`config.mk`:
```
export PLATFORM = ihp-sg13g2
export DESIGN_NAME = seq_pattern_detector
export DESIGN_NICKNAME = d
export VERILOG_FILES = /design/src/rtl/seq_det_pkg.sv /design/src/rtl/seq_det_shift_reg.sv /design/src/rtl/seq_pattern_detector.sv
export SDC_FILE = /design/constraint.sdc
export NUM_CORES = 1
export LEC_CHECK = 0
export ABC_AREA = 1
export BUFFER_PORTS_ARGS = -buffer_cell sg13g2_buf_2
export CAP_MARGIN = 40
export CELL_PAD_IN_SITES_DETAIL_PLACEMENT = 1
export CELL_PAD_IN_SITES_GLOBAL_PLACEMENT = 2
export CORE_UTILIZATION = 24
export CTS_CLUSTER_DIAMETER = 100
export DETAILED_ROUTE_END_ITERATION = 10
export GPL_TIMING_DRIVEN = 0
export PLACE_DENSITY_LB_ADDON = 0.12
export RECOVER_POWER = 25
export SLEW_MARGIN = 10
export SYNTH_ARGS = -nofsm -noshare
export SYNTH_HDL_FRONTEND = slang
export SYNTH_HIERARCHICAL = 1
export SYNTH_SLANG_ARGS = --single-unit
```
`constraint.sdc`:
```
create_clock -name clk -period 1.2 [get_ports clk]
set_input_delay 0.12 -clock clk [delete_from_list [all_inputs] [get_ports clk]]
set_output_delay 0.12 -clock clk [all_outputs]
set_load 0.005 [all_outputs]
```
`src/rtl/seq_det_pkg.sv`:
```
// Shared types and helpers for the serial pattern detector.
package seq_det_pkg;

    typedef enum logic {
        FILL  = 1'b0,
        ARMED = 1'b1
    } seq_det_state_t;

    function automatic int calc_len_w(input int pat_w);
        return $clog2(pat_w + 1);
    endfunction

    // A length of zero or anything wider than the pattern means "use the full pattern".
    function automatic int unsigned clamp_len(input int unsigned len_in, input int unsigned pat_w);
        return ((len_in == 0) || (len_in > pat_w)) ? pat_w : len_in;
    endfunction

endpackage

```
`src/rtl/seq_det_shift_reg.sv`:
```
// History shift register: newest bit enters at bit 0; clear beats shift.
module seq_det_shift_reg #(
    parameter int W = 8
) (
    input  logic         clk,
    input  logic         rst,
    input  logic         clr,
    input  logic         en,
    input  logic         d,
    output logic [W-1:0] q,
    output logic [W-1:0] nxt
);

    logic [W-1:0] q_q, q_d;

    // nxt is the would-be contents after a shift, so the compare can look one bit ahead.
    assign nxt = {q_q[W-2:0], d};
    assign q   = q_q;

    always_comb begin
        q_d = q_q;
        if (clr) begin
            q_d = '0;
        end else if (en) begin
            q_d = nxt;
        end
    end

    always_ff @(posedge clk) begin
        if (rst) begin
            q_q <= '0;
        end else begin
            q_q <= q_d;
        end
    end

endmodule

```
`src/rtl/seq_pattern_detector.sv`:
```
// Runtime-loadable serial pattern detector with overlap control.
// Optional saturating match counter enabled by SEQ_DET_MATCH_CNT_EN.
module seq_pattern_detector
    import seq_det_pkg::*;
#(
    parameter int               PAT_W   = 8,
    parameter logic [PAT_W-1:0] RST_PAT = 8'b0000_0101,
    parameter int               RST_LEN = 3,
    parameter bit               RST_OVL = 1'b1,
    parameter int               CNT_W   = 16,
    localparam int              LEN_W   = calc_len_w(PAT_W)
) (
    input  logic             clk,
    input  logic             rst,
    input  logic             en,
    input  logic             i,
    input  logic             ld,
    input  logic [PAT_W-1:0] pat_in,
    input  logic [LEN_W-1:0] len_in,
    input  logic             ovl_in,
    output logic             out,
    output logic             armed
`ifdef SEQ_DET_MATCH_CNT_EN
    ,
    output logic [CNT_W-1:0] match_cnt
`endif
);

    localparam logic [LEN_W-1:0] RST_LEN_C = LEN_W'(clamp_len(RST_LEN, PAT_W));

    seq_det_state_t   state_q, state_d;
    logic [LEN_W-1:0] fill_q, fill_d, fill_inc;
    logic [LEN_W-1:0] len_q, len_d;
    logic [PAT_W-1:0] pat_q, pat_d;
    logic             ovl_q, ovl_d;
    logic             out_q, out_d;
    logic [PAT_W-1:0] hist_q, hist_nxt, mask;
    logic             match;

    seq_det_shift_reg #(
        .W(PAT_W)
    ) u_hist (
        .clk (clk),
        .rst (rst),
        .clr (ld),
        .en  (en),
        .d   (i),
        .q   (hist_q),
        .nxt (hist_nxt)
    );

    always_comb begin
        mask     = ~({PAT_W{1'b1}} << len_q);
        fill_inc = (fill_q == len_q) ? fill_q : fill_q + LEN_W'(1);
        match    = en && (fill_inc == len_q) && ((hist_nxt & mask) == (pat_q & mask));

        state_d = state_q;
        fill_d  = fill_q;
        pat_d   = pat_q;
        len_d   = len_q;
        ovl_d   = ovl_q;
        out_d   = 1'b0;

        if (ld) begin
            pat_d   = pat_in;
            len_d   = LEN_W'(clamp_len(32'(len_in), PAT_W));
            ovl_d   = ovl_in;
            fill_d  = '0;
            state_d = FILL;
        end else if (en) begin
            fill_d  = fill_inc;
            state_d = (fill_inc == len_q) ? ARMED : FILL;
            out_d   = match;
            // Non-overlap: hist is kept but must be fully refilled before the next compare.
            if (match && !ovl_q) begin
                fill_d  = '0;
                state_d = FILL;
            end
        end
    end

    always_ff @(posedge clk) begin
        if (rst) begin
            state_q <= FILL;
            fill_q  <= '0;
            pat_q   <= RST_PAT;
            len_q   <= RST_LEN_C;
            ovl_q   <= RST_OVL;
            out_q   <= 1'b0;
        end else begin
            state_q <= state_d;
            fill_q  <= fill_d;
            pat_q   <= pat_d;
            len_q   <= len_d;
            ovl_q   <= ovl_d;
            out_q   <= out_d;
        end
    end

    assign out   = out_q;
    assign armed = (state_q == ARMED);

`ifdef SEQ_DET_MATCH_CNT_EN
    logic [CNT_W-1:0] cnt_q, cnt_d;

    always_comb begin
        cnt_d = cnt_q;
        if (ld) begin
            cnt_d = '0;
        end else if (out_d && (cnt_q != {CNT_W{1'b1}})) begin
            cnt_d = cnt_q + CNT_W'(1);
        end
    end

    always_ff @(posedge clk) begin
        if (rst) begin
            cnt_q <= '0;
        end else begin
            cnt_q <= cnt_d;
        end
    end

    assign match_cnt = cnt_q;
`else
    logic [CNT_W-1:0] cnt_unused;
    assign cnt_unused = '0;
`endif

endmodule
```
`ihp-sg13g2_excerpts/config.mk`:
```
# From ihp-sg13g2/config.mk (excerpt)
# A value set with ?= is a default, which the design's own settings replace.
export DONT_USE_CELLS += \
sg13g2_lgcp_1 \
sg13g2_sighold \
sg13g2_slgcp_1 \
sg13g2_dfrbp_2
export IO_PLACER_V ?= Metal2
export IO_PLACER_H ?= Metal3
export MIN_ROUTING_LAYER    ?= Metal2
export MAX_ROUTING_LAYER    ?= Metal5
```
`ihp-sg13g2_excerpts/tech.lef`:
```
# From ihp-sg13g2/lef/sg13g2_tech.lef (excerpt)
LAYER Metal1
  TYPE ROUTING ;
  DIRECTION HORIZONTAL ;
  PITCH 0.42 ;
  WIDTH 0.16 ;
END Metal1
LAYER Metal2
  TYPE ROUTING ;
  DIRECTION VERTICAL ;
  PITCH 0.48 ;
  WIDTH 0.20 ;
END Metal2
LAYER Metal3
  TYPE ROUTING ;
  DIRECTION HORIZONTAL ;
  PITCH 0.42 ;
  WIDTH 0.20 ;
END Metal3
LAYER Metal4
  TYPE ROUTING ;
  DIRECTION VERTICAL ;
  PITCH 0.48 ;
  WIDTH 0.20 ;
END Metal4
LAYER Metal5
  TYPE ROUTING ;
  DIRECTION HORIZONTAL ;
  PITCH 0.42 ;
  WIDTH 0.20 ;
END Metal5
# From ihp-sg13g2/lef/sg13g2_stdcell.lef (excerpt)
SITE CoreSite
  CLASS CORE ;
  SIZE 0.48 BY 3.78 ;
END CoreSite
```
`ihp-sg13g2_excerpts/setRC.tcl`:
```
# From ihp-sg13g2/setRC.tcl (excerpt)
# kohm/um and pF/um, for estimates until the routed wires are extracted.
set_layer_rc -layer Metal2 -resistance 2.53519E-03 -capacitance 1.69121E-04
set_layer_rc -layer Metal3 -resistance 1.54329E-03 -capacitance 1.82832E-04
set_layer_rc -layer Metal4 -resistance 6.31424E-04 -capacitance 1.66454E-04
set_layer_rc -layer Metal5 -resistance 6.84051E-04 -capacitance 8.57431E-05
set_wire_rc -signal -resistance 2.07259E-03 -capacitance 1.73072E-04
set_wire_rc -clock -resistance 2.48603E-03 -capacitance 1.44812E-04
```
`ihp-sg13g2_excerpts/cells.lib`:
```
/* An excerpt, not the whole library; the values are those that the flow read. It holds, for a
   selection of cell families, the type with the most total area after synthesis (run 1). It also
   covers part of the worst setup path after synthesis (run 1). Delay tables are given for some arcs
   of that path, cut to the rows and columns near its slews and loads. The other tables are samples,
   cut to their first index points. Everything else is left out. */
/* ihp-sg13g2/lib/sg13g2_stdcell_typ_1p20V_25C.lib */
library (sg13g2_stdcell_typ_1p20V_25C) {
  delay_model : table_lookup;
  capacitive_load_unit (1,pf);
  leakage_power_unit : "1pW";
  time_unit : "1ns";
  voltage_unit : "1V";
  input_threshold_pct_fall : 50;
  input_threshold_pct_rise : 50;
  nom_temperature : 25;
  nom_voltage : 1.2;
  output_threshold_pct_fall : 50;
  output_threshold_pct_rise : 50;
  slew_lower_threshold_pct_fall : 20;
  slew_lower_threshold_pct_rise : 20;
  slew_upper_threshold_pct_fall : 80;
  slew_upper_threshold_pct_rise : 80;
  operating_conditions (sg13g2_stdcell_typ_1p20V_25C) {
    process : 1;
    temperature : 25;
    voltage : 1.2;
  }
  lu_table_template (TIMING_DELAY_7x7ds1) {
    variable_1 : input_net_transition;
    variable_2 : total_output_net_capacitance;
  }
  power_lut_template (passive_POWER_7x1ds1) {
    variable_1 : input_transition_time;
  }
  cell (sg13g2_a21oi_1) {
    area : 9.072;
    cell_leakage_power : 114.477;
    pin (Y) {
      direction : "output";
      function : "!((A1*A2)+B1)";
      max_capacitance : 0.3;
    }
    pin (A1) {
      direction : "input";
      capacitance : 0.00301392;
      rise_capacitance : 0.00298592;
      fall_capacitance : 0.00304192;
    }
    pin (A2) {
      direction : "input";
      capacitance : 0.00304949;
      rise_capacitance : 0.00309582;
      fall_capacitance : 0.00300316;
    }
    pin (B1) {
      direction : "input";
      capacitance : 0.00287829;
      rise_capacitance : 0.0029488;
      fall_capacitance : 0.00280779;
    }
  }
  cell (sg13g2_dfrbpq_1) {
    area : 48.9888;
    cell_leakage_power : 510.516;
    pin (Q) {
      direction : "output";
      function : "IQ";
      max_capacitance : 0.3;
      timing () {
        related_pin : "CLK";
        timing_sense : non_unate;
        timing_type : rising_edge;
        cell_rise (TIMING_DELAY_7x7ds1) {
          index_1 ("0.0186, 0.0966, 0.174");
          index_2 ("0.001, 0.0234, 0.039");
          values ( \
            "0.156312, 0.221556, 0.264872", \
            "0.193883, 0.259702, 0.303134", \
            "0.219552, 0.28525, 0.328671" \
          );
        }
      }
    }
    pin (CLK) {
      direction : "input";
      capacitance : 0.00276968;
      rise_capacitance : 0.00296935;
      fall_capacitance : 0.00253673;
      internal_power () {
        rise_power (passive_POWER_7x1ds1) {
          index_1 ("0.0186, 0.0966");
          values ( \
            "0.0110468, 0.0106605" \
          );
        }
      }
    }
    pin (D) {
      direction : "input";
      capacitance : 0.00141962;
      rise_capacitance : 0.00140953;
      fall_capacitance : 0.00142972;
    }
    pin (RESET_B) {
      direction : "input";
      capacitance : 0.00508666;
      rise_capacitance : 0.00509659;
      fall_capacitance : 0.00507838;
    }
    ff (IQ,IQN) {
      clear : "RESET_B'";
      clocked_on : "CLK";
      next_state : "D";
    }
  }
  cell (sg13g2_inv_1) {
    area : 5.4432;
    cell_leakage_power : 63.0032;
    pin (Y) {
      direction : "output";
      function : "!(A)";
      max_capacitance : 0.3;
    }
    pin (A) {
      direction : "input";
      capacitance : 0.00286745;
      rise_capacitance : 0.0029192;
      fall_capacitance : 0.00281571;
    }
  }
  cell (sg13g2_nand2_1) {
    area : 7.2576;
    cell_leakage_power : 81.2456;
    pin (Y) {
      direction : "output";
      function : "!(A*B)";
      max_capacitance : 0.3;
    }
    pin (A) {
      direction : "input";
      capacitance : 0.00288593;
      rise_capacitance : 0.00292764;
      fall_capacitance : 0.00284422;
    }
    pin (B) {
      direction : "input";
      capacitance : 0.00297812;
      rise_capacitance : 0.00309603;
      fall_capacitance : 0.0028602;
    }
  }
  cell (sg13g2_nand3_1) {
    area : 9.072;
    pin (Y) {
      direction : "output";
      function : "!(A*B*C)";
      max_capacitance : 0.3;
      timing () {
        related_pin : "A";
        timing_sense : negative_unate;
        timing_type : combinational;
        cell_fall (TIMING_DELAY_7x7ds1) {
          index_1 ("0.0966, 0.174, 0.3294");
          index_2 ("0.001, 0.0234");
          values ( \
            "0.0694206, 0.217081", \
            "0.0856332, 0.252329", \
            "0.108146, 0.311207" \
          );
        }
      }
    }
    pin (A) {
      direction : "input";
      capacitance : 0.00287977;
      rise_capacitance : 0.00291574;
      fall_capacitance : 0.0028438;
    }
    pin (B) {
      direction : "input";
      capacitance : 0.00300949;
      rise_capacitance : 0.00311491;
      fall_capacitance : 0.00290407;
    }
    pin (C) {
      direction : "input";
      capacitance : 0.00297917;
      rise_capacitance : 0.00310025;
      fall_capacitance : 0.00285809;
    }
  }
  cell (sg13g2_nor2_2) {
    area : 10.8864;
    pin (Y) {
      direction : "output";
      function : "!(A+B)";
      max_capacitance : 0.3;
      timing () {
        related_pin : "B";
        timing_sense : negative_unate;
        timing_type : combinational;
        cell_rise (TIMING_DELAY_7x7ds1) {
          index_1 ("0.0966, 0.174");
          index_2 ("0.001, 0.0234, 0.039");
          values ( \
            "0.0515849, 0.133242, 0.179925", \
            "0.062146, 0.161613, 0.212425" \
          );
        }
      }
    }
    pin (A) {
      direction : "input";
      capacitance : 0.00580332;
      rise_capacitance : 0.0057576;
      fall_capacitance : 0.00584904;
    }
    pin (B) {
      direction : "input";
      capacitance : 0.00560432;
      rise_capacitance : 0.00575112;
      fall_capacitance : 0.00545751;
    }
  }
  cell (sg13g2_o21ai_1) {
    area : 9.072;
    cell_leakage_power : 126.64;
    pin (Y) {
      direction : "output";
      function : "!((A1+A2)*B1)";
      max_capacitance : 0.3;
    }
    pin (A1) {
      direction : "input";
      capacitance : 0.00337155;
      rise_capacitance : 0.00346418;
      fall_capacitance : 0.00327892;
    }
    pin (A2) {
      direction : "input";
      capacitance : 0.0033406;
      rise_capacitance : 0.00352754;
      fall_capacitance : 0.00315366;
    }
    pin (B1) {
      direction : "input";
      capacitance : 0.00320963;
      rise_capacitance : 0.00329962;
      fall_capacitance : 0.00311964;
    }
  }
  cell (sg13g2_xnor2_1) {
    area : 14.5152;
    pin (Y) {
      direction : "output";
      function : "!(A^B)";
      max_capacitance : 0.3;
      timing () {
        related_pin : "A";
        timing_sense : non_unate;
        timing_type : combinational;
        cell_rise (TIMING_DELAY_7x7ds1) {
          index_1 ("0.0186, 0.0966, 0.174");
          index_2 ("0.001, 0.0234, 0.039");
          values ( \
            "0.0543961, 0.186415, 0.276347", \
            "0.0819378, 0.218583, 0.308879", \
            "0.0990472, 0.246367, 0.337443" \
          );
        }
      }
    }
    pin (A) {
      direction : "input";
      capacitance : 0.00562179;
      rise_capacitance : 0.00565498;
      fall_capacitance : 0.0055886;
    }
    pin (B) {
      direction : "input";
      capacitance : 0.00508831;
      rise_capacitance : 0.00510961;
      fall_capacitance : 0.00506701;
    }
  }
}
```
# Word level (Yosys, flattened, before mapping)
# Cells that the tools add are included.
# W data, S select, Z words.
[word_totals]
latch_bits = 0
regBits = 26
elab_cells = 30
ram_bits = 0
inputBits = 18
mem_bits_ro = 0
out_inout_bits = 2
n_memories = 0
[classes]
n_div = 0
eq_ne = 3
n_lt_le_gt_ge = 1
shifts = 1
mux = 5
multipliers = 0
bitwise = 4
reduce_logical = 8
n_addsub = 1
[op_table]
columns = ["cell", "n"]
rows = [
  ["$and A8 B8 Y8", 2],
  ["$mux W4", 3],
  ["$eq A4 B4 Y1", 2],
  ["$eq A8 B8 Y1", 1],
  ["$not A8 Y8", 1],
  ["$shl A8 B4 Y8 const A", 1],
  ["$add A4 B1 Y4 const B", 1],
  ["$gt A4 B4 Y1 const B", 1],
  ["$logic_not A4 Y1", 1],
  ["$logic_and A1 B1 Y1", 3],
  ["$reduce_or A3 Y1", 1],
  ["$mux W1", 2],
  ["$reduce_or A2 Y1", 1],
  ["$logic_not A1 Y1", 1],
  ["$logic_or A1 B1 Y1", 1],
  ["$not A1 Y1", 1],
]

# Depth between registers and ports, before layout
# Gate-level depths: netlist (run 1).
[logic_depth]
word_depth = 7
mapped_depth = 11
ltp_nobuf = 11

# Modules after synthesis
# Netlist (run 1), hierarchy kept.
[modules_own_cells]
columns = ["module", "seq_area_each_um2", "cells_per_inst", "area_per_inst_um2", "instances"]
rows = [
  ["seq_pattern_detector", 930.8, 152, 2095.6, 1],
  ["seq_det_shift_reg", 391.9, 61, 794.7, 1],
]

# Worst setup path before layout (run 1)
# Ideal clock, no wire load.
[synth_timing]
path_type = "register -> register"
from = "register len_q[3]"
to = "register fill_q[2]"
setup_slack_ns = 0.073
path_buffers = 0
setup_ns = 0.124
period_less_slack_ns = 1.127
t_required_ns = 1.076
arrival_time_ns = 1.004
stages_incl_launch_ff = 11
cell_sequence = "dfrbpq_1 -> xnor2_1 -> nand3_1 -> nand2_1 -> nand2_2 -> nand3_1 -> nand2_1 -> nand2_2 -> nand3_1 -> nor2_2 -> nor3_1"
[synth_via]
elab_chain_len = 7
elab_cells_between_ends = 12
cone_classes = "eq/ne (3); shift (1); mux (2); bitwise (3); reduce/logical (3)"
[synth_rtl]
columns = ["element", "line_no", "text"]
rows = [
  ["from (decl)", "seq_pattern_detector.sv:33", "logic [LEN_W-1:0] len_q, len_d;"],
  ["from (signal assigned)", "seq_pattern_detector.sv:94", "len_q <= len_d;"],
  ["$shl A8 B4 Y8 / $eq A4 B4 Y1 (equally long branches)", "seq_pattern_detector.sv:53, seq_pattern_detector.sv:54", ""],
  ["$not A8 Y8 / $mux W4 (equally long branches)", "seq_pattern_detector.sv:53, seq_pattern_detector.sv:54", ""],
  ["$and A8 B8 Y8 / $eq A4 B4 Y1 (equally long branches)", "seq_pattern_detector.sv:55", "match = en && (fill_inc == len_q) && ((hist_nxt & mask) == (pat_q & mask));"],
  ["$eq A8 B8 Y1 / $logic_and A1 B1 Y1 (equally long branches)", "seq_pattern_detector.sv:55", ""],
  ["$logic_and A1 B1 Y1", "seq_pattern_detector.sv:55", ""],
  ["$logic_and A1 B1 Y1", "seq_pattern_detector.sv:75", "if (match && !ovl_q) begin"],
  ["$mux W4 *", "seq_pattern_detector.sv:75", ""],
  ["to (signal assigned)", "seq_pattern_detector.sv:92", "fill_q <= fill_d;"],
  ["to (decl)", "seq_pattern_detector.sv:32", "logic [LEN_W-1:0] fill_q, fill_d, fill_inc;"],
]
# Mark *: on every way between the ends. The rest lies on a longest branch, timed or not.
# A chain may end at the register's enable or synchronous reset.

# Worst setup path in the final report (run 1)
[layout_timing]
from = "register fill_q[1]"
to = "register fill_q[3]"
[layout_via]
elab_chain_len = 7
elab_cells_between_ends = 8
cone_classes = "add/sub (1); eq/ne (2); mux (2); reduce/logical (3)"
[layout_rtl]
columns = ["element", "line_no", "text"]
rows = [
  ["$add A4 B1 Y4 / $eq A4 B4 Y1 (equally long branches)", "seq_pattern_detector.sv:54", "fill_inc = (fill_q == len_q) ? fill_q : fill_q + LEN_W'(1);"],
  ["$mux W4 *", "seq_pattern_detector.sv:54", ""],
  ["$eq A4 B4 Y1", "seq_pattern_detector.sv:55", ""],
  ["$logic_and A1 B1 Y1 (2 in series)", "seq_pattern_detector.sv:55", ""],
  ["$logic_and A1 B1 Y1", "seq_pattern_detector.sv:75", ""],
  ["$mux W4 *", "seq_pattern_detector.sv:75", ""],
]
# Marks and branches as above.

# The excerpt's cells in the synthesized netlist (run 1)
[synth_cells_by_type]
columns = ["cell", "n", "area_um2"]
rows = [
  ["dfrbpq_1", 27, 1322.7],
  ["nand2_1", 41, 297.6],
  ["a21oi_1", 19, 172.4],
  ["inv_1", 30, 163.3],
  ["o21ai_1", 18, 163.3],
  ["xnor2_1", 9, 130.6],
  ["nand3_1", 8, 72.6],
  ["nor2_2", 2, 21.8],
  ["types not in the excerpt (13)", 59, 546.1],
  ["all cells", 213, 2890.3],
]

# Worst setup path after synthesis (run 1), arc by arc
# Ideal clock, no wire load.
[synth_launch]
path_type = "register -> register"
launch_clock_arrival_ns = 0.0000
[synth_path_arcs]
columns = ["cell", "pins", "edge_in_out", "input_slew_ns", "load_pF", "cell_delay_ns", "t_out_ns"]
rows = [
  ["dfrbpq_1", "CLK -> Q", "rise -> rise", 0.0000, 0.0151, 0.1884, 0.1884],
  ["xnor2_1", "A -> Y", "rise -> rise", 0.0713, 0.0152, 0.1584, 0.3468],
  ["nand3_1", "A -> Y", "rise -> fall", 0.1559, 0.0088, 0.1384, 0.4852],
  ["nand2_1", "A -> Y", "fall -> rise", 0.1158, 0.0057, 0.0654, 0.5506],
  ["nand2_2", "A -> Y", "rise -> fall", 0.0518, 0.0113, 0.0614, 0.6120],
  ["nand3_1", "A -> Y", "fall -> rise", 0.0511, 0.0088, 0.0606, 0.6727],
  ["nand2_1", "A -> Y", "rise -> fall", 0.0650, 0.0055, 0.0648, 0.7375],
  ["nand2_2", "A -> Y", "fall -> rise", 0.0591, 0.0062, 0.0391, 0.7765],
  ["nand3_1", "B -> Y", "rise -> fall", 0.0420, 0.0083, 0.1059, 0.8824],
  ["nor2_2", "B -> Y", "fall -> rise", 0.1000, 0.0089, 0.0812, 0.9637],
  ["nor3_1", "C -> Y", "rise -> fall", 0.0680, 0.0014, 0.0400, 1.0037],
]
[synth_capture]
arrival_time_ns = 1.0037
t_required_ns = 1.0765
setup_slack_ns = 0.0728

==> flow_summary.yaml, run 1 <==
status:
  status: "finished, violations left"
  violations: "negative setup slack"
power_and_ir_drop:
  p_per_area_mw_per_mm2: 530
  ir_drop_v: 0.00433
  p_leak_nw: 451
timing:
  hold_viol: 0
  fin_worst_skew_ns: 0.0108
  rsz0062_at_grt: "yes"
  final_max_slew_viol_count: 0
  max_freq_mhz: 783
  fin_hold_ws_ns: 0.0855
  worst_slew_pin_slew_ns: 0.192
  drv_fanout: 0
  fin_setup_tns_ns: -0.318
  setup_viol: 6
  max_slew_margin_pct: 92.3
  worst_slack_ns: -0.0772
  min_period_ns: 1.28
  fin_crit_sh_pct: 106
final_layout:
  nets: 297
  final_layout_size_suffix_gt1_share_pct: 14.7
  layout_common_cells: "nand2_1, buf_1, inv_1, tiehi, dfrbpq_1"
  syn_to_final_growth_pct: 24.8
  mostFrequentLayoutCell: "nand2_1"
  diodes: 0
  finish.instance_area_mm2: 0.00344
grt:
  grt_start_max_net_pins: 9
  antenna_found_initial: 0
  overflow: 0
  grt_pass1_wl_um: 9370
  grt_pass1_vias: 1501
  grtUsageTotal_pct: 4.30
drt:
  drc: 0
  wl_per_cell_um: 20.9
  dr.pass1.iters: 4
  via_per_inst: 5.03
  drt-total-wl_um: 5830
  vias: 1404
  drtAntennaViolNets: 0
  drt_iter0_drc: 56
clock_tree:
  cts_tree: "built"
  cts_root_buf: "buf_4"
  cts.reportedPaths.clkPinSlew_ns: 0.06
  cts_buffer_depth: 2
  numClockSinks: 26
  numCtsBuffers: 5
  cts_max_level: 2
  cts_hold_buf: 0
  clk-insertion-delay-late_ns: 0.21
die:
  die_x_um: 142
  taps: 0
  num_io_pins: 20
  num_rows: 27
  initial_core_util_pct: 25.3
  coreArea_mm2: 0.0109
  die_area_mm2: 0.0202
  die_h_um: 142
critical_path:
  cp-start-kind: "register"
  crit_fanout: 3
  crit_slowest_cell: "dfrbpq_1"
  crit_chain: "buf_8 > xnor2_1 > nand3_1 > nand2_1 > nand2_2 > nand3_1 > buf_1 > buf_1 > nor2_1 > xnor2_1 > nor3_1"
  cp.required_ns: 1.28
  cpPeakStageDelay_ns: 0.19
  critPathArrivalTime_ns: 1.36
  worstSetupPathType: "register to register"
  end_kind: "register"
flow_run:
  drv_cap: 0
place:
  dpl_worst_slack_ns: -0.174
  post_dp_cell_area_mm2: 0.00312
  hpwl_um: 4300
  place.gp.congestion: 0.485
  portBuffers: 19
synth:
  yosysWarningCount: 4
  syn_avg_cell_area_um2: 13.8
  synthCells: 200
  netlist_area_mm2: 0.00275
hold_path:
  holdCritPathClass: "primary input to register"
==> worst max-delay path: cells and delay by family (launching register included) <==
family	cells	cell delay, ns
AND/OR/NAND/NOR	6	0.52
XOR/XNOR	2	0.19
buffers and inverters	3	0.24
flip-flops	1	0.19
==> state kept, by name, summed over array words and instances, names as in the netlist <==
signal    flops
armed         1
fill_q        4
len_q         4
out           1
ovl_q         1
pat_q         8
u_hist/q      7
==> what timing repair did <==
action	CTS	global route
gates resized for setup	7	4
pin swaps	11	5
setup buffers	20	6
endpoints found under the setup margin	6	6
==> stage by stage <==
step,instances,utilization (%),power (mW)
floorplan,224,-,1.36
global placement,243,28.5,1.42
global route,279,31.6,1.91
detailed placement,246,28.7,1.43
CTS,273,31.0,1.83
finish,279,31.6,1.82
==> final timing paths <==
check | from | end | slack [ns] | cells after the start
setup reg to reg | fill_q[1]$_SDFFE_PP0P_ | fill_q[3]$_SDFFE_PP0P_ | -0.08 | 11
setup / recovery | fill_q[1]$_SDFFE_PP0P_ | fill_q[3]$_SDFFE_PP0P_ | -0.08 | 11
hold / removal | pat_in[5] | pat_q[5]$_SDFFE_PP0P_ | 0.09 | 3
hold reg to reg | pat_q[2]$_SDFFE_PP1P_ | pat_q[2]$_SDFFE_PP1P_ | 0.31 | 2
==> cell type report <==
cell class                      count  area (µm²)
Clock inverter                      2        10.9
Multi-Input combinational cell    137        1270
Tie cell                           26         189
Buffer                              5        68.9
Sequential cell                    26        1280
Clock buffer                        5        72.6
Fill cell                         833        7440
Timing Repair Buffer               48         381
Inverter                           30         165
==> per-layer routing <==
layer,up-vias,wire length (µm),global-route usage (%),share of wire [%]
Metal5,-,0,0,0
Metal4,0,37,0,0.64
Metal3,8,2850,7.27,49
Metal2,616,2940,10.2,50
Metal1,780,-,-,-
==> power by group <==
| group | internal [mW] | total, mW | switching, mW |
|---|---|---|---|
| clock | 0.160 | 0.382 | 0.222 |
| sequential | 1.20 | 1.22 | 0.0231 |
| combinational | 0.0962 | 0.216 | 0.120 |
Power figures use the tool's default switching activity.
==> run 2: changes to the inputs <==
- clock period: 1.2 -> 1.5 ns (I/O delays scaled with it)
==> run 2 against run 1 <==
The flow now finishes without violations. Sequential power is 20% lower. Global-route usage is 0.29 points lower. Via count is 8.4% lower. Power is 22% lower. Critical path depth is 1 lower. Final area is 6.6% lower. Hold slack better by 0.030 ns. Maximum frequency is 0.88% lower. Largest power group unchanged.
==> flow_summary.yaml, run 2 (synthesized netlist as in run 1, its figures left out) <==
status:
  status: "completed"
timing:
  hold_viol: 0
  max_freq_mhz: 776
  final_max_slew_viol_count: 0
  fin_worst_skew_ns: 0.0106
  drv_fanout: 0
  setup_viol: 0
  max_slew_margin_pct: 86.7
  rsz0062_at_grt: "no"
  min_period_ns: 1.29
  worst_slew_pin_slew_ns: 0.334
  fin_setup_tns_ns: 0
  fin_crit_sh_pct: 85.9
  worst_slack_ns: 0.211
clock_tree:
  clk-insertion-delay-late_ns: 0.20
  cts_max_level: 2
  numCtsBuffers: 5
  cts_buffer_depth: 2
  cts.reportedPaths.clkPinSlew_ns: 0.06
  cts_root_buf: "buf_4"
  cts_tree: "built"
  numClockSinks: 26
place:
  dpl_worst_slack_ns: 0.126
  hpwl_um: 4300
  portBuffers: 19
  numPlacedInstances: 246
  post_dp_cell_area_mm2: 0.00312
  place.gp.congestion: 0.485
die:
  die_x_um: 142
  die_h_um: 142
  die_area_mm2: 0.0202
  taps: 0
  num_rows: 27
  coreArea_mm2: 0.0109
  initial_core_util_pct: 25.3
  num_io_pins: 20
grt:
  antenna_found_initial: 0
  grt_pass1_wl_um: 8710
  grt_pass1_vias: 1424
  overflow: 0
  grt_start_max_net_pins: 9
  grtUsageTotal_pct: 4.00
drt:
  wl_per_cell_um: 21.1
  dr.pass1.iters: 4
  drt-total-wl_um: 5360
  drt_iter0_drc: 46
  wl_metal3_um: 2750
  drtAntennaViolNets: 0
  via_per_inst: 5.06
  wl_metal4_um: 34
  drc: 0
  vias: 1286
  metal2_length_um: 2570
critical_path:
  cp.required_ns: 1.59
  worstSetupPathType: "register to register"
  cpPeakStageDelay_ns: 0.24
  critPathArrivalTime_ns: 1.38
  path_common_cell: "nand3_1"
  crit_fanout: 4
  end_kind: "register"
  cp-start-kind: "register"
  crit_chain: "xnor2_1 > nand3_1 > nand2_1 > nand2_2 > nand3_1 > nand2_1 > nand2_2 > nand3_1 > nor2_2 > nor3_1"
  crit_slowest_cell: "dfrbpq_1"
hold_path:
  holdCritPathClass: "primary input to register"
final_layout:
  nets: 272
  finish.instance_area_mm2: 0.00321
  stdcell_count: 254
  top_register: "pat_q"
  mostFrequentLayoutCell: "nand2_1"
  final_layout_size_suffix_gt1_share_pct: 11.8
  diodes: 0
  largest_register_ff_count: 8
  syn_to_final_growth_pct: 16.5
  layout_common_cells: "nand2_1, inv_1, tiehi, dfrbpq_1, a21oi_1"
  fillCellCount: 834
power_and_ir_drop:
  p_leak_nw: 465
  p_total_mw: 1.43
  ir_drop_v: 0.00250
  p_per_area_mw_per_mm2: 445
flow_run:
  drv_cap: 0
-- run 2: changes by cell type in the layout (fill, tap and decap cells not counted), moves of 3 or more --
| cell | previous run | this run |
|---|---|---|
| buf_1 | 33 | 8 |
| dfrbpq_1 | 22 | 25 |
| dfrbpq_2 | 4 | 1 |
| nor2_1 | 13 | 16 |
| nor2_2 | 4 | 1 |
-- run 2: repair_timing --
action                                 4_1_cts  5_1_grt
setup endpoints to repair                    0        5
setup buffers                                0        1
gates resized for setup                      0        1
endpoints found under the hold margin        0        0
hold buffers                                 0        0
-- run 2: path summary, 6_finish.rpt --
check,start,to,slack [ns],cells after the start
max,len_q[3]$_SDFFE_PP0P_,fill_q[3]$_SDFFE_PP0P_,0.21,10
min,pat_in[5],pat_q[5]$_SDFFE_PP0P_,0.12,3
max reg2reg,len_q[3]$_SDFFE_PP0P_,fill_q[3]$_SDFFE_PP0P_,0.21,10
min reg2reg,pat_q[0]$_SDFFE_PP1P_,pat_q[0]$_SDFFE_PP1P_,0.31,2
-- run 2: through the flow --
step                hold WS [ns]  utilization, %
floorplan                  0.206               -
global placement           0.296            28.5
detailed placement         0.299            28.7
CTS                        0.107            29.5
global route               0.104            29.5
finish                     0.116            29.5
-- run 2: power breakdown --
part	internal, mW	switching [mW]
sequential	0.959	0.0182
clock	0.128	0.176
combinational	0.0632	0.0849
total	1.15	0.279
-- run 2: worst max-delay path, delay by kind of cell, from the launching register on --
| family | cells | cell delay, ns |
|---|---|---|
| and+or+nand+nor | 9 | 0.79 |
| DFF | 1 | 0.24 |
| xor gates and xnor gates | 1 | 0.15 |
-- run 2: final cells by class --
cell class,instances,area [µm²],area share [%]
Timing Repair Buffer,23,200,6.22
Buffer,5,68.9,2.15
Sequential cell,26,1280,39.7
Clock buffer,5,72.6,2.26
Tie cell,26,189,5.88
Inverter,30,165,5.14
Multi-Input combinational cell,137,1230,38.3
Clock inverter,2,10.9,0.339
-- run 2: routing by layer --
metal | global-route usage [%] | part of all wire [%] | vias to the layer above
Metal3 | 7.20 | 51 | 4
Metal4 | 0 | 0.63 | 0
Metal1 | - | - | 731
Metal5 | 0 | 0 | -
Metal2 | 8.98 | 48 | 551
==> run 3: changes to the inputs <==
- CORE_UTILIZATION: 24 -> 40
- SYNTH_HIERARCHICAL: 1 -> default
==> run 3 against run 2 <==
Synthesized area fell by 7.7%. Register-to-register slack barely moved. Clock-buffer cell count did not move. Routed wire length fell by 8.4%. Combinational power fell by 11%. Sequential cell count did not move. Hold slack improved by 0.0087 ns. Worst setup slack got worse by 0.011 ns. Critical path depth rose by 1. Clock skew fell by 0.0016 ns. Power fell by 2.7%. Clock power fell by 7.5%.
==> flow_summary.yaml, run 3 <==
grt:
  grtUsageTotal_pct: 5.65
  grt_pass1_wl_um: 8160
  grt_start_max_net_pins: 9
  antenna_found_initial: 0
  grt_pass1_vias: 1359
  overflow: 0
synth:
  netlist_area_mm2: 0.00254
  synth_mux_area_share_pct: 0
  synth_comb_area_leader: "compound AO/OA/AOI/OAI gates"
  synth_compound_area_share_pct: 18.3
  synthCells: 170
  yosysUniqueCellTypes: 21
  yosysWarningCount: 1
  synth_top_area_share_pct: 50.1
  ys_top_cells_by_area: "dfrbpq_1, a21oi_1, o21ai_1"
  syn_avg_cell_area_um2: 15.0
  synthTopCellsByCount: "dfrbpq_1, a21oi_1, inv_1, o21ai_1, nand2_1"
  synth-simple-area-share_pct: 16.6
  synth_top_area_cell: "dfrbpq_1"
  synth_most_common_cell: "dfrbpq_1"
  synth-seq-cells: 26
  ys_seq_area_share_pct: 50.1
  synth-xor-area-share_pct: 7.99
  synth-main-ff-cell: "dfrbpq_1"
final_layout:
  layout_common_cells: "dfrbpq_1, tiehi, inv_1, a21oi_1, o21ai_1"
  fillCellCount: 438
  nets: 244
  top_register: "pat_q"
  final_layout_size_suffix_gt1_share_pct: 13.3
  diodes: 0
  largest_register_ff_count: 8
  syn_to_final_growth_pct: 18.4
timing:
  rsz0062_at_grt: "no"
  worst_slack_ns: 0.200
  fin_worst_skew_ns: 0.00910
  fin_crit_sh_pct: 86.7
  max_slew_margin_pct: 92.4
  min_period_ns: 1.30
  worst_slew_pin_slew_ns: 0.190
  setup_viol: 0
  fin_setup_tns_ns: 0
  drv_fanout: 0
  hold_viol: 0
  max_freq_mhz: 769
  final_max_slew_viol_count: 0
clock_tree:
  cts_hold_buf: 0
  cts_tree: "built"
  numClockSinks: 26
  numCtsBuffers: 5
  cts.reportedPaths.clkPinSlew_ns: 0.05
  cts_max_level: 2
  cts_resized: 0
  post-cts-setup-buffers: 0
  clk-insertion-delay-late_ns: 0.20
  cts_buffer_depth: 2
  cts_root_buf: "buf_4"
critical_path:
  crit_fanout: 4
  crit_chain: "xnor2_1 > nand3_1 > nand2_1 > nand2_2 > nand3_1 > nand2_1 > nand2_2 > nand2_2 > nor2_2 > nand3_1 > nand2_1"
  cpPeakStageDelay_ns: 0.23
  cp-start-kind: "register"
  critPathArrivalTime_ns: 1.37
  worstSetupPathType: "register to register"
  end_kind: "register"
  cp.required_ns: 1.57
  crit_slowest_cell: "dfrbpq_1"
drt:
  vias: 1189
  drtAntennaViolNets: 0
  wl_per_cell_um: 21.7
  drt-total-wl_um: 4910
  drt_iter0_drc: 31
  via_per_inst: 5.26
  drc: 0
  dr.pass1.iters: 4
die:
  die_h_um: 115
  die_x_um: 115
  die_area_mm2: 0.0132
  initial_core_util_pct: 42.5
  num_rows: 20
  taps: 0
  coreArea_mm2: 0.00599
  num_io_pins: 20
power_and_ir_drop:
  p_sw_share_pct: 18.2
  comb_power_share_pct: 9.4
  clkPwrFrac_pct: 20.2
  ir_drop_v: 0.00342
  p_int_mw: 1.14
  p_per_area_mw_per_mm2: 462
  p_seq_share_pct: 70.4
  p_sw_uw: 253
  p_leak_nw: 173
place:
  hpwl_um: 4100
  dpl_worst_slack_ns: 0.219
  portBuffers: 19
  place.gp.congestion: 0.490
status:
  status: "completed"
hold_path:
  holdCritPathClass: "primary input to register"
flow_run:
  drv_cap: 0
## run 3: final timing paths
kind / from / end / slack [ns] / depth (start not counted)
setup / recovery: len_q[3]$_SDFFE_PP0P_ / armed$_SDFFE_PP0P_ / 0.20 / 11
hold / removal: pat_in[7] / pat_q[7]$_SDFFE_PP0P_ / 0.12 / 3
setup reg to reg: len_q[3]$_SDFFE_PP0P_ / armed$_SDFFE_PP0P_ / 0.20 / 11
hold reg to reg: pat_q[0]$_SDFFE_PP1P_ / pat_q[0]$_SDFFE_PP1P_ / 0.31 / 2
## run 3: through the flow
step / hold WS, ns / cell area [µm²] / instances / total power [mW] / utilization (%)
after floorplan: 0.206 / 2720 / 195 / 1.07 / -
after global placement: 0.284 / 2900 / 214 / 1.11 / 48.4
after detailed placement: 0.300 / 2930 / 219 / 1.12 / 49.0
after CTS: 0.120 / 3020 / 226 / 1.41 / 50.4
after global routing: 0.111 / 3010 / 226 / 1.45 / 50.3
final: 0.124 / 3010 / 226 / 1.39 / 50.3
## run 3: area by class of cell
type                       instances  area [µm²]  share of cell area, %
tie                               26         189                   6.27
clock inverter                     2        10.9                  0.362
inverter                          24         132                   4.40
timing repair buffer              24         203                   6.75
multi-input combinational        114        1090                   36.3
sequential                        26        1270                   42.3
buffer                             5        36.3                   1.21
clock buffer                       5        72.6                   2.41
## run 3: power groups by stage
stage | clock [mW] | sequential [mW] | combinational [mW]
2_1_floorplan | 0 | 0.986 | 0.0880
3_3_place_gp | 0 | 0.992 | 0.120
3_5_place_dp | 0 | 0.993 | 0.130
4_1_cts | 0.296 | 0.980 | 0.130
5_1_grt | 0.319 | 0.982 | 0.150
6_report | 0.282 | 0.979 | 0.131
## run 3: worst max-delay path: cells and delay by family (launching register included)
kind / cells / cell delay, ns
flip-flops: 1 / 0.23
AND/OR/NAND/NOR: 10 / 0.75
XOR/XNOR: 1 / 0.20
## run 3: cell families (layout without fill, tap and decap cells)
group,after synthesis,after routing
compound gates,50,50
simple gates,50,50
buf+inv,29,60
flops,26,26
xor+xnor,14,14
other cells,1,26
## run 3: layer usage
layer	GRT usage, %	wire length [µm]
Metal2	14.0	2690
Metal5	0	0
Metal3	9.15	2160
Metal4	0	52
